File: src/rtl/robin_mon_pkg.sv
// Shared definitions for the monitor front end: opcodes, header layout and parser states.
package robin_mon_pkg;

    localparam logic [1:0] OP_LOAD = 2'd1;
    localparam logic [1:0] OP_DUMP = 2'd2;
    localparam logic [1:0] OP_EXEC = 2'd3;

    localparam int unsigned HDR_BYTES = 6;

    localparam logic [2:0] HDR_CMD      = 3'd0;
    localparam logic [2:0] HDR_ADDR_EXT = 3'd1;
    localparam logic [2:0] HDR_ADDR_HI  = 3'd2;
    localparam logic [2:0] HDR_ADDR_LO  = 3'd3;
    localparam logic [2:0] HDR_LEN_HI   = 3'd4;
    localparam logic [2:0] HDR_LEN_LO   = 3'd5;

    typedef enum logic [1:0] {
        FETCH  = 2'd0,
        ECHO   = 2'd1,
        DECODE = 2'd2,
        HOLD   = 2'd3
    } state_e;

    function automatic logic op_valid(input logic [7:0] cmd);
        return (cmd[7:2] == 6'd0) && (cmd[1:0] inside {OP_LOAD, OP_DUMP, OP_EXEC});
    endfunction

endpackage

File: src/rtl/mon_frame_timer.sv
// Inter-byte timeout counter: counts while enabled, restarts on clear or on expiry.
module mon_frame_timer #(
    parameter int unsigned LIMIT = 1200000,
    parameter int unsigned WIDTH = 21
) (
    input  logic CLK,
    input  logic reset,
    input  logic clear,
    input  logic enable,
    output logic expire
);

    logic [WIDTH-1:0] count_q;

    assign expire = enable && (count_q == WIDTH'(LIMIT - 1));

    always_ff @(posedge CLK or posedge reset) begin
        if (reset) begin
            count_q <= '0;
        end else if (clear || expire) begin
            count_q <= '0;
        end else if (enable) begin
            count_q <= count_q + WIDTH'(1);
        end
    end

endmodule

File: src/rtl/mon_cmd_parser.sv
// Monitor front end: pops and echoes the 6-byte command header, then offers the
// decoded command to the sequencer. Payload bytes stay in the FIFO.
module mon_cmd_parser
    import robin_mon_pkg::*;
#(
    parameter int unsigned ADDR_WIDTH     = 13,
    parameter int unsigned TIMEOUT_CYCLES = 1200000,
    parameter int unsigned TIMEOUT_WIDTH  = 21
) (
    input  logic                  CLK,
    input  logic                  reset,
    input  logic                  fifo_empty,
    input  logic [7:0]            fifo_data,
    output logic                  fifo_read,
    output logic [7:0]            echo_byte,
    output logic                  echo_valid,
    input  logic                  echo_ready,
    output logic                  cmd_valid,
    input  logic                  cmd_ready,
    output logic [1:0]            cmd_op,
    output logic [ADDR_WIDTH-1:0] cmd_addr,
    output logic [15:0]           cmd_len,
    output logic                  frame_bad,
    output logic                  timeout_err,
    output logic                  busy
);

    state_e state_q, state_d;
    logic [2:0] rc_q, rc_d;
    logic [7:0] hdr_q [HDR_BYTES];

    logic capture;
    logic load_cmd;
    logic bad_d;
    logic tmo_d;
    logic tmr_expire;

    logic                  fifo_read_q;
    logic                  frame_bad_q;
    logic                  timeout_err_q;
    logic [1:0]            cmd_op_q;
    logic [ADDR_WIDTH-1:0] cmd_addr_q;
    logic [15:0]           cmd_len_q;

    // Only a partial header waiting on the FIFO can time out; stalls elsewhere never do.
    mon_frame_timer #(
        .LIMIT (TIMEOUT_CYCLES),
        .WIDTH (TIMEOUT_WIDTH)
    ) u_timer (
        .CLK    (CLK),
        .reset  (reset),
        .clear  (capture || (rc_q == 3'd0)),
        .enable ((state_q == FETCH) && (rc_q != 3'd0)),
        .expire (tmr_expire)
    );

    always_comb begin
        state_d  = state_q;
        rc_d     = rc_q;
        capture  = 1'b0;
        load_cmd = 1'b0;
        bad_d    = 1'b0;
        tmo_d    = 1'b0;
        unique case (state_q)
            FETCH: begin
                if (!fifo_empty) begin
                    capture = 1'b1;
                    state_d = ECHO;
                end else if (tmr_expire) begin
                    rc_d  = 3'd0;
                    tmo_d = 1'b1;
                end
            end
            ECHO: begin
                if (echo_ready) begin
                    if (rc_q == HDR_LEN_LO) begin
                        state_d = DECODE;
                    end else begin
                        rc_d    = rc_q + 3'd1;
                        state_d = FETCH;
                    end
                end
            end
            DECODE: begin
                if (op_valid(hdr_q[HDR_CMD])) begin
                    load_cmd = 1'b1;
                    state_d  = HOLD;
                end else begin
                    bad_d   = 1'b1;
                    rc_d    = 3'd0;
                    state_d = FETCH;
                end
            end
            HOLD: begin
                if (cmd_ready) begin
                    rc_d    = 3'd0;
                    state_d = FETCH;
                end
            end
            default: state_d = FETCH;
        endcase
    end

    always_ff @(posedge CLK or posedge reset) begin
        if (reset) begin
            state_q       <= FETCH;
            rc_q          <= 3'd0;
            fifo_read_q   <= 1'b0;
            frame_bad_q   <= 1'b0;
            timeout_err_q <= 1'b0;
            cmd_op_q      <= 2'd0;
            cmd_addr_q    <= '0;
            cmd_len_q     <= 16'd0;
            for (int i = 0; i < HDR_BYTES; i++) begin
                hdr_q[i] <= 8'd0;
            end
        end else begin
            state_q       <= state_d;
            rc_q          <= rc_d;
            fifo_read_q   <= capture;
            frame_bad_q   <= bad_d;
            timeout_err_q <= tmo_d;
            if (capture) begin
                hdr_q[rc_q] <= fifo_data;
            end
            if (load_cmd) begin
                cmd_op_q   <= hdr_q[HDR_CMD][1:0];
                cmd_addr_q <= ADDR_WIDTH'({hdr_q[HDR_ADDR_HI], hdr_q[HDR_ADDR_LO]});
                cmd_len_q  <= {hdr_q[HDR_LEN_HI], hdr_q[HDR_LEN_LO]};
            end
        end
    end

    assign fifo_read   = fifo_read_q;
    assign echo_valid  = (state_q == ECHO);
    assign echo_byte   = hdr_q[rc_q];
    assign cmd_valid   = (state_q == HOLD);
    assign cmd_op      = cmd_op_q;
    assign cmd_addr    = cmd_addr_q;
    assign cmd_len     = cmd_len_q;
    assign frame_bad   = frame_bad_q;
    assign timeout_err = timeout_err_q;
    assign busy        = (rc_q != 3'd0) || (state_q != FETCH);

endmodule

File: config.mk
export PLATFORM = asap7
export DESIGN_NAME = mon_cmd_parser
export DESIGN_NICKNAME = d
export VERILOG_FILES = /design/src/rtl/robin_mon_pkg.sv /design/src/rtl/mon_frame_timer.sv /design/src/rtl/mon_cmd_parser.sv
export SDC_FILE = /design/constraint.sdc
export NUM_CORES = 1
export LEC_CHECK = 0
export ABC_AREA = 1
export BUFFER_PORTS_ARGS = -buffer_cell BUFx4_ASAP7_75t_R
export CORE_ASPECT_RATIO = 0.7
export CORE_UTILIZATION = 30
export CORNER = WC
export CTS_CLUSTER_SIZE = 12
export DETAILED_ROUTE_END_ITERATION = 6
export PLACE_DENSITY = 0.46
export SLEW_MARGIN = 0
export SYNTH_ARGS = -nofsm -noshare
export SYNTH_HDL_FRONTEND = slang
export SYNTH_SLANG_ARGS = --single-unit
File: constraint.sdc
# times in ps, capacitances in fF
create_clock -name CLK -period 720 [get_ports CLK]
set_clock_uncertainty 10 [all_clocks]
set_input_delay 36 -clock CLK [delete_from_list [all_inputs] [get_ports CLK]]
set_output_delay 36 -clock CLK [all_outputs]
set_load 1 [all_outputs]
==> metrics.md, run 1 <==
| Metric | Value |
|---|---|
| Outcome | `complete, no violations` |
| Detail Route Antenna Nets | `0` |
| Pleak | `1069 nW` |
| Crit share post-route | `0.8845` |
| # DRC | `0` |
| CP endpoint kind | `primary output` |
| Layout area overhead | `16.75%` |
| Root buf cell | `BUFx4` |
| PortBufs | `57` |
| Commonest non-fill, non-tap cell in the layout | `NOR2x1` |
| # nets final | `823` |
| Fin. Hold Viols | `0` |
| CTS H-tree lvls | `3` |
| Synth unique cells | `31` |
| CP Launch Type | `flop` |
| Power Internal | `0.0002688 W` |
| Final Slew Violations | `0` |
| GRT Overall Usage | `0.06575` |
| DRT iter0 DRCs | `165` |
| GRT overflow | `0` |
| Number of gates resized after CTS | `0` |
| Max_cap viols | `0` |
| DIE WIDTH | `22.64 um` |
| Top-Level Pins | `58` |
| F_max | `~1600 MHz` |
| Vias | `5912` |
| Critical-path maximum fanout | `13` |
| DIE AREA | `372.5 um2` |
| CP Class | `flop to primary output` |
| Sequential share of power | `0.357` |
| Routability congestion estimate from global placement | `0.5448` |
| Ratio of cells with drive above 1 in the final layout | `0.2221` |
| TNS Setup | `0 ps` |
| Seq/Total Area, Yosys | `0.4575` |
| First-pass GRT wire length | `3.001 mm` |
| Top Metal Used | `M5` |
| Comb power frac | `0.482` |
| Clock transition at the registers of the reported paths | `49 ps` |
| Synth warn | `1` |
| Slowest cell on the critical path | `DFFASRHQNx1` |
| TritonCTS Buffers | `9` |
| Setup violators final | `0` |
| Routed WL | `1.939 mm` |
| CTS tree | `built` |
| Crit path cell chain | `INVx1, BUFx2, NOR2x1, AOI221x1, OAI21x1, BUFx4` |
| WL M3 | `just over 800 um` |
| P_sw | `0.0002162 W` |
| Die H | `16.45 um` |
| Commonest cells after routing, fill and taps aside | `118 x NOR2x1, 108 x DFFASRHQNx1, 108 x TIEHIx1` |
| Max-slew headroom | `0.2260` |
| Worst vdd ir | `0.001452 V` |
| Critical Path AT | `approximately 590 ps` |
| Drt via density | `6.419` |
| Net Sw Frac | `0.4448` |
| Cells after Synth | `between 600 and 700` |
| HP Class | `primary input to flop` |
| Clock sinks | `108` |
| Area leader, netlist | `DFFASRHQNx1` |
| Synth top area cells | `DFFASRHQNx1 46%, NOR2x1 12%, AO21x1 7.4%` |
| Initial Util | `0.3040` |
| Std cell rows | `53` |
| M2 Routed Length | `943 um` |
| CP Data Required Time | `a little under 700 ps` |
| Worst-Margin Slew | `about 250 ps` |
| Syn_area_per_cell | `0.1412 um2` |
| Clock Power Share | `0.161` |
| Tmin final | `around 640 ps` |
| Filler Cell Count | `1436` |
| Finished Core Util | `0.3549` |
| Detail Placement HPWL | `~1.4 mm` |
| Yosys top cell area share | `0.4575` |
| Hold Path Stages | `4` |
| Clock Latency Late Sink | `slightly above 100 ps` |
| Cell Area, Synth | `between 80 and 90 um2` |
| Number of global-route vias before repair | `5254` |
| WL M4 | `~140 um` |
| Largest net degree at the start of global routing | `64` |
| Register bit total from synthesis | `around 110` |
| Clk buf depth | `2` |
| Core Area | `approximately 290 um2` |
| DR WL/cell | `2.105 um` |
| CP peak stage delay | `157 ps` |
| Antenna Cells | `0` |
| PD cells | `4652 nW/um2` |
| Unrepaired setup endpoints after global routing | `no` |
| Worst R2R Path Depth | `6` |
| DRT Pass-1 Iters | `3` |
## power groups by stage
stage	clock network, W	logic, W	registers (W)
after floorplan	0	0.000203	0.000169
after global placement	0	0.000232	0.000176
after detailed placement	0	0.000234	0.000177
after CTS	0.0000807	0.000237	0.000174
after global routing	0.0000852	0.000248	0.000176
final	0.0000782	0.000234	0.000174
## per-stage QoR
step / worst slack [ps] / hold slack (ps) / area (um2) / cells / total power (W)
after floorplan: 165.5 / 36.59 / 94.17 / 741 / 0.0003723
after global placement: 162.4 / 76.53 / 100.5 / 883 / 0.0004088
after detailed placement: 154.2 / 77.34 / 100.5 / 883 / 0.0004109
after CTS: 76.43 / 6.266 / 104.5 / 921 / 0.0004908
after global routing: 44.51 / 1.282 / 104.5 / 921 / 0.0005096
final: 83.16 / 11.35 / 104.5 / 921 / 0.0004861
## routing by layer
layer | vias to the layer above | global-route usage
M6 | 0 | 0
M2 | 3383 | 0.1817
M1 | 2212 | -
M5 | 0 | 0.01290
M4 | 50 | 0.02355
M3 | 267 | 0.1075
M7 | - | 0
## registers in the layout (all words and copies together) (netlist names)
name / flops
cmd_addr: 13
cmd_len: 16
cmd_op: 2
fifo_read: 1
frame_bad: 1
hdr_q: 48
rc_q: 3
state_q: 2
timeout_err: 1
u_timer.count_q: 21
## kinds of logic after synthesis
family	count (synthesis)	share of synthesized area
compound gates	143	0.1683
other cells	1	0.0004888
flops	108	0.4575
buf+inv	139	0.09254
simple gates	243	0.2812
## layout make-up
| cell class | instances | area (um2) | share of cell area |
|---|---|---|---|
| tap | 106 | 3.091 | 0.02958 |
| clock buffer | 10 | 1.094 | 0.01047 |
| multi-input combinational | 386 | 40.23 | 0.3850 |
| clock inverter | 6 | 1.298 | 0.01242 |
| sequential | 108 | 40.94 | 0.3919 |
| inverter | 113 | 5.234 | 0.05010 |
| timing repair buffer | 84 | 7.873 | 0.07536 |
| tie | 108 | 4.724 | 0.04521 |
## cell usage after synthesis (all sizes together)
cell and number:
AND2 19, AND3 5, AND4 4, AND5 1, AO21 76, AOI21 12
AOI221 8, BUF 26, DFFASRHQN 108, INV 113, NAND2 60, NAND3 8
NOR2 125, NOR3 16, OA21 23, OA22 8, OAI21 16, OR3 5
TIEHI 1
## critical path, delay by kind of cell (launching register included)
kind | cells | cell delay (ps)
AO/OA/AOI/OAI | 2 | 80
buffers and inverters | 3 | 172
AND/OR/NAND/NOR | 1 | 76
flip-flops | 1 | 157
## repair_timing
item | CTS | global route
setup buffers | 0 | 0
hold buffers | 22 | 0
endpoints found under the hold margin | 68 | 0
setup endpoints to repair | 0 | 0
## final timing paths
path	start	end	slack (ps)
max	rc_q[0]	echo_byte[2]	83
min	fifo_empty	fifo_read	11
max reg2reg	rc_q[0]	u_timer.count_q[9]	146
min reg2reg	hdr_q[33]	hdr_q[33]	93
max in group asynchronous	reset	hdr_q[32]	471
min in group asynchronous	reset	u_timer.count_q[0]	25
No activity file was read; power rests on OpenSTA's default activity.
==> inputs of run 2 (changes only) <==
--- a/config.mk
+++ b/config.mk
@@ -13,6 +13,7 @@
 export CTS_CLUSTER_SIZE = 12
 export DETAILED_ROUTE_END_ITERATION = 6
 export PLACE_DENSITY = 0.46
+export SETUP_SLACK_MARGIN = 15.0
 export SLEW_MARGIN = 0
 export SYNTH_ARGS = -nofsm -noshare
 export SYNTH_HDL_FRONTEND = slang
==> constraint.sdc (replaced) <==
# times in ps, capacitances in fF
create_clock -name CLK -period 740 [get_ports CLK]
set_clock_uncertainty 10 [all_clocks]
set_input_delay 37 -clock CLK [delete_from_list [all_inputs] [get_ports CLK]]
set_output_delay 37 -clock CLK [all_outputs]
set_load 1 [all_outputs]
==> run 2 against run 1 <==
  * Die area did not move
  * Clock power fell by 4.7%
  * Setup slack gained 15 ps
  * First-iteration DRC count shrank 30%
  * Non-clock buffer count fell by 3
  * Via count decreased by 2.4%
  * Count of clock-buffer cells in the layout increased by 1
  * Critical path type unchanged
  * Highest routed layer unchanged
==> metrics.md, run 2 (same netlist as run 1, synthesis figures left out) <==
| Metric | Value |
|---|---|
| Detail Route Antenna Nets | `0` |
| Number of global-route vias before repair | `a little over 5000` |
| Drt via density | `6.284` |
| DIE AREA | `372.5 um2` |
| CTS tree | `built` |
| Routability congestion estimate from global placement | `between 0.5 and 0.6` |
| # DRC | `0` |
| Fin area | `104.0 um2` |
| TNS Setup | `0 ps` |
| GRT Overall Usage | `0.06428` |
| Commonest non-fill, non-tap cell in the layout | `NOR2x1` |
| Die H | `~16 um` |
| Area after DPL | `100.4 um2` |
| Reg2Reg Setup Slack | `173 ps` |
| # nets final | `820` |
| Setup violators final | `0` |
| Std cell rows | `53` |
| Critical R2R Launch | `rc_q[0]` |
| F_max | `1558 MHz` |
| Final Slew Violations | `0` |
| GRT overflow | `0` |
| Antenna Cells | `0` |
| Slowest cell on the critical path | `DFFASRHQNx1` |
| CP Class | `flop to primary output` |
| Vias | `5769` |
| Clock transition at the registers of the reported paths | `50 ps` |
| Routed WL | `1.917 mm` |
| Cell Count Post-Placement | `882` |
| Pleak | `1065 nW` |
| CP Data Required Time | `693 ps` |
| Critical-path maximum fanout | `13` |
| Worst-Margin Slew | `244.0 ps` |
| Worst vdd ir | `0.001351 V` |
| CP bufs+invs | `3` |
| Worst R2R Path Depth | `6` |
| Max_cap viols | `0` |
| First-pass GRT wire length | `2.924 mm` |
| Core Area | `294.4 um2` |
| R2R Path End | `u_timer.count_q[9]` |
| Detail Placement HPWL | `1.452 mm` |
| Unrepaired setup endpoints after global routing | `no` |
| Clk buf depth | `2` |
| DRT iter0 DRCs | `116` |
| Crit share post-route | `0.8671` |
| CP Launch Type | `flop` |
| Crit path cell chain | `INVx1, BUFx2, NOR2x1, AOI221x1, OAI21x1, BUFx4` |
| CP peak stage delay | `around 150 ps` |
| Largest net degree at the start of global routing | `between 50 and 60` |
| Layout area overhead | `16.26%` |
| Max-slew headroom | `0.2376` |
| Top reg by flops | `hdr_q` |
| Ratio of cells with drive above 1 in the final layout | `0.2192` |
| CTS H-tree lvls | `3` |
| Root buf cell | `BUFx4` |
| Post-Layout Cell Count | `between 900 and 1000` |
| Cell family with most CP delay | `buffers and inverters` |
| Max reg flops | `48` |
| PortBufs | `57` |
| Critical Path AT | `595 ps` |
| HP Class | `primary input to async pin` |
| Top-Level Pins | `58` |
| Clock Latency Late Sink | `101 ps` |
| PD cells | `4514 nW/um2` |
| DRT Pass-1 Iters | `4` |
| Outcome | `complete, no violations` |
| TritonCTS Buffers | `9` |
| DR WL/cell | `between 2 and 2.5 um` |
| CP endpoint kind | `primary output` |
| Clock sinks | `108` |
| DIE WIDTH | `22.64 um` |
| Commonest cells after routing, fill and taps aside | `118 x NOR2x1, 108 x DFFASRHQNx1, 108 x TIEHIx1` |
| Initial Util | `0.3040` |
| Tmin final | `641.6 ps` |
| Fin. Hold Viols | `0` |
| Finished Core Util | `0.3534` |
==> run 2: cell count changes in the layout (fill, tap and decap cells not counted), sizes merged <==
cell / previous run / this run
CKINVDC: 3 / 2
BUF: 94 / 92
==> run 2: through the flow <==
| stage | hold slack (ps) | total power (W) | setup WS, ps |
|---|---|---|---|
| 2_1_floorplan | 37.59 | 0.0003622 | 184.5 |
| 3_3_place_gp | 77.67 | 0.0003979 | 187.7 |
| 3_5_place_dp | 78.04 | 0.0003989 | 179.4 |
| 4_1_cts | 1.276 | 0.0004753 | 90.18 |
| 5_1_grt | 1.180 | 0.0004915 | 59.42 |
| 6_report | 0.5335 | 0.0004697 | 98.35 |
==> run 2: area by class of cell <==
type	instances	area [um2]
flip-flops and latches	108	40.94
well taps	106	3.091
clock inverters	5	0.9477
clock buffers	11	1.196
multi-input cells	386	40.23
repair buffers	81	7.684
tie cells	108	4.724
inverters	113	5.234
fillers	1438	190.4
==> run 2: power by group <==
group / switching, W / internal [W] / total [W]
clock: 0.0000480 / 0.0000265 / 0.0000745
combinational: 0.000133 / 0.0000930 / 0.000226
sequential: 0.0000260 / 0.000143 / 0.000169
==> run 2: repair_timing <==
action | in CTS | in global routing
gates resized for setup | 0 | 0
endpoints found under the hold margin | 78 | 0
setup buffers | 0 | 0
hold buffers | 20 | 0
==> run 2: layer usage <==
| metal | global-route usage | share of wire | vias up | wire length [um] |
|---|---|---|---|---|
| M4 | 0.01790 | 0.070 | 48 | 134 |
| M5 | 0.01579 | 0.022 | 0 | 43 |
| M6 | 0 | 0 | 0 | 0 |
| M1 | - | - | 2206 | - |
| M7 | 0 | 0 | - | 0 |
| M2 | 0.1790 | 0.49 | 3256 | 936 |
| M3 | 0.1055 | 0.42 | 259 | 802 |
==> run 2: worst max path at each step <==
stage          startpoint                  end  slack (ps)  depth (start not counted)
2_1_floorplan       reset          cmd_addr[0]         185                          1
3_3_place_gp      rc_q[0]  u_timer.count_q[11]         188                          6
3_5_place_dp      rc_q[0]  u_timer.count_q[11]         179                          6
4_1_cts           rc_q[0]         echo_byte[4]          90                          6
5_1_grt           rc_q[0]         echo_byte[4]          59                          6
6_report          rc_q[0]         echo_byte[4]          98                          6
==> run 2: tightest hold or removal path: stages <==
cell	delay (ps)
BUFx2	23
BUFx4	39
INVx4	71
==> inputs of run 3 (changes only) <==
--- a/config.mk
+++ b/config.mk
@@ -13,6 +13,7 @@
 export CTS_CLUSTER_SIZE = 12
 export DETAILED_ROUTE_END_ITERATION = 6
 export PLACE_DENSITY = 0.46
+export REMOVE_ABC_BUFFERS = 1
 export SETUP_SLACK_MARGIN = 15.0
 export SLEW_MARGIN = 0
 export SYNTH_ARGS = -nofsm -noshare
==> run 3 against run 2 <==
  * Sequential power about the same
  * Power shrank 0.30%
  * Routed wire length shrank 0.63%
  * Fmax is 6.9% higher
  * Global-route usage hardly changed
  * Die area unchanged
  * Register-to-register slack gained 4 ps
  * Clock power fell by 3.6%
  * Sequential cell count unchanged
  * Core utilization fell by 0.089 points
  * Sequential share of layout area up 0.10 points
  * Combinational power up 2%
  * Critical endpoint is now echo_byte[1]
  * Largest cell class unchanged
  * Largest power group unchanged
  * Highest routed layer unchanged
==> metrics.md, run 3 (same netlist as run 1, synthesis figures left out) <==
| Metric | Value |
|---|---|
| Outcome | `complete, no violations` |
| DRT Pass-1 Iters | `3` |
| Routed WL | `1.905 mm` |
| Max-slew headroom | `0.1774` |
| DIE WIDTH | `22.64 um` |
| Critical-path maximum fanout | `10` |
| # DRC | `0` |
| GRT overflow | `0` |
| FF+latch area | `40.94 um2` |
| DIE AREA | `approximately 370 um2` |
| Worst vdd ir | `between 0.001 and 0.0015 V` |
| Top reg by flops | `hdr_q` |
| DRT iter0 DRCs | `114` |
| Antenna Cells | `0` |
| CP Launch Type | `flop` |
| CTS tree | `built` |
| Clock Power Share | `0.153` |
| Max_cap viols | `0` |
| CP Data Required Time | `693 ps` |
| Layout area overhead | `15.97%` |
| # hold bufs at CTS | `20` |
| Drt via density | `6.311` |
| CP peak stage delay | `143 ps` |
| HP Class | `primary input to flop` |
| Pleak | `1066 nW` |
| Tmin final | `between 500 and 600 ps` |
| Critical Path AT | `553 ps` |
| Root buf cell | `BUFx4` |
| Filler Cell Count | `1480` |
| Core Area | `a little under 300 um2` |
| Clock transition at the registers of the reported paths | `45 ps` |
| CP endpoint kind | `primary output` |
| Finished Core Util | `0.3525` |
| Clock sinks | `108` |
| Unrepaired setup endpoints after global routing | `no` |
| Power Internal | `~0.00026 W` |
| Routability congestion estimate from global placement | `~0.54` |
| Crit share post-route | `0.8108` |
| Comb power frac | `0.493` |
| Slowest cell on the critical path | `DFFASRHQNx1` |
| Footprint of the multi-input gates | `40.23 um2` |
| PortBufs | `57` |
| Die H | `around 16 um` |
| Number of global-route vias before repair | `5350` |
| Sequential share of power | `0.354` |
| Setup violators final | `0` |
| Top-Level Pins | `58` |
| CP Class | `flop to primary output` |
| Clk buf depth | `2` |
| CTS H-tree lvls | `3` |
| Commonest cells after routing, fill and taps aside | `118 x NOR2x1, 108 x DFFASRHQNx1, 108 x TIEHIx1` |
| Detail Placement HPWL | `1.378 mm` |
| Pwr Total | `0.0004682 W` |
| Fin area | `between 100 and 150 um2` |
| TNS Setup | `0 ps` |
| F_max | `1667 MHz` |
| Detail Route Antenna Nets | `0` |
| Number of gates resized after CTS | `0` |
| Net Sw Frac | `0.4335` |
| Worst-Margin Slew | `263.2 ps` |
| P_sw | `0.0002030 W` |
| Clock Latency Late Sink | `about 100 ps` |
| PD cells | `4512 nW/um2` |
| Max reg flops | `48` |
| DR WL/cell | `2.068 um` |
| First-pass GRT wire length | `about 3.0 mm` |
| Ratio of cells with drive above 1 in the final layout | `0.2221` |
| TritonCTS Buffers | `9` |
| Largest net degree at the start of global routing | `68` |
| GRT Overall Usage | `0.06459` |
| Commonest non-fill, non-tap cell in the layout | `NOR2x1` |
| Initial Util | `0.3040` |
| Vias | `5812` |
| Setup bufs post-CTS | `0` |
| # nets final | `824` |
| Fin. Hold Viols | `0` |
| Final Slew Violations | `0` |
| Area after DPL | `100.6 um2` |
| Std cell rows | `53` |
| Crit path cell chain | `INVx4, AND3x1, INVx1, OA22x2, OAI21x1, BUFx4` |
## run 3: cell types whose count changed in the layout (fill, tap and decap cells not counted), sizes merged
| cell | delta |
|---|---|
| BUF | +5 |
| CKINVDC | -2 |
## run 3: power by group through the flow
stage               Clock (W)  Sequential (W)  Combinational (W)
finish              0.0000718        0.000166           0.000231
global route        0.0000786        0.000168           0.000246
CTS                 0.0000745        0.000166           0.000233
detailed placement          0        0.000169           0.000231
global placement            0        0.000169           0.000230
floorplan                   0        0.000168           0.000173
## run 3: layout make-up
type	count	share of cell area
sequential	108	0.3945
multi-input combinational	386	0.3876
timing repair buffer	85	0.07657
inverter	113	0.05044
tie	108	0.04552
tap	106	0.02978
clock buffer	12	0.01321
clock inverter	3	0.002388
## run 3: worst max-delay path: cells and delay by family, from the launching register on
family / cells / cell delay [ps]
AOI/OAI and AO/OA: 2 / 76
buffers and inverters: 3 / 161
DFF: 1 / 143
and+or+nand+nor: 1 / 70
## run 3: worst paths after layout
check	cells past startpoint	end	slack, ps	startpoint
max in group asynchronous	5	cmd_len[0]	483	reset
setup / recovery	6	echo_byte[1]	140	rc_q[2]
setup reg to reg	6	u_timer.count_q[11]	177	rc_q[1]
min in group asynchronous	4	cmd_len[14]	21	reset
hold / removal	4	fifo_read	20	fifo_empty
hold reg to reg	2	hdr_q[32]	95	hdr_q[32]
## run 3: per-layer routing
layer	vias to the layer above	track usage	routed length [um]
M4	44	0.01769	98
M2	3340	0.1671	904
M7	-	0	0
M1	2213	-	-
M6	0	0	0
M5	0	0.01412	47
M3	215	0.1183	854
## run 3: per-stage QoR
step / instances / worst slack [ps] / hold WS [ps]
after global placement: 885 / 195.1 / 78.37
after floorplan: 715 / 96.87 / 37.60
after CTS: 920 / 134.1 / 0.7490
after global routing: 921 / 110.2 / 11.83
after detailed placement: 885 / 182.8 / 78.08
final: 921 / 140.0 / 20.13
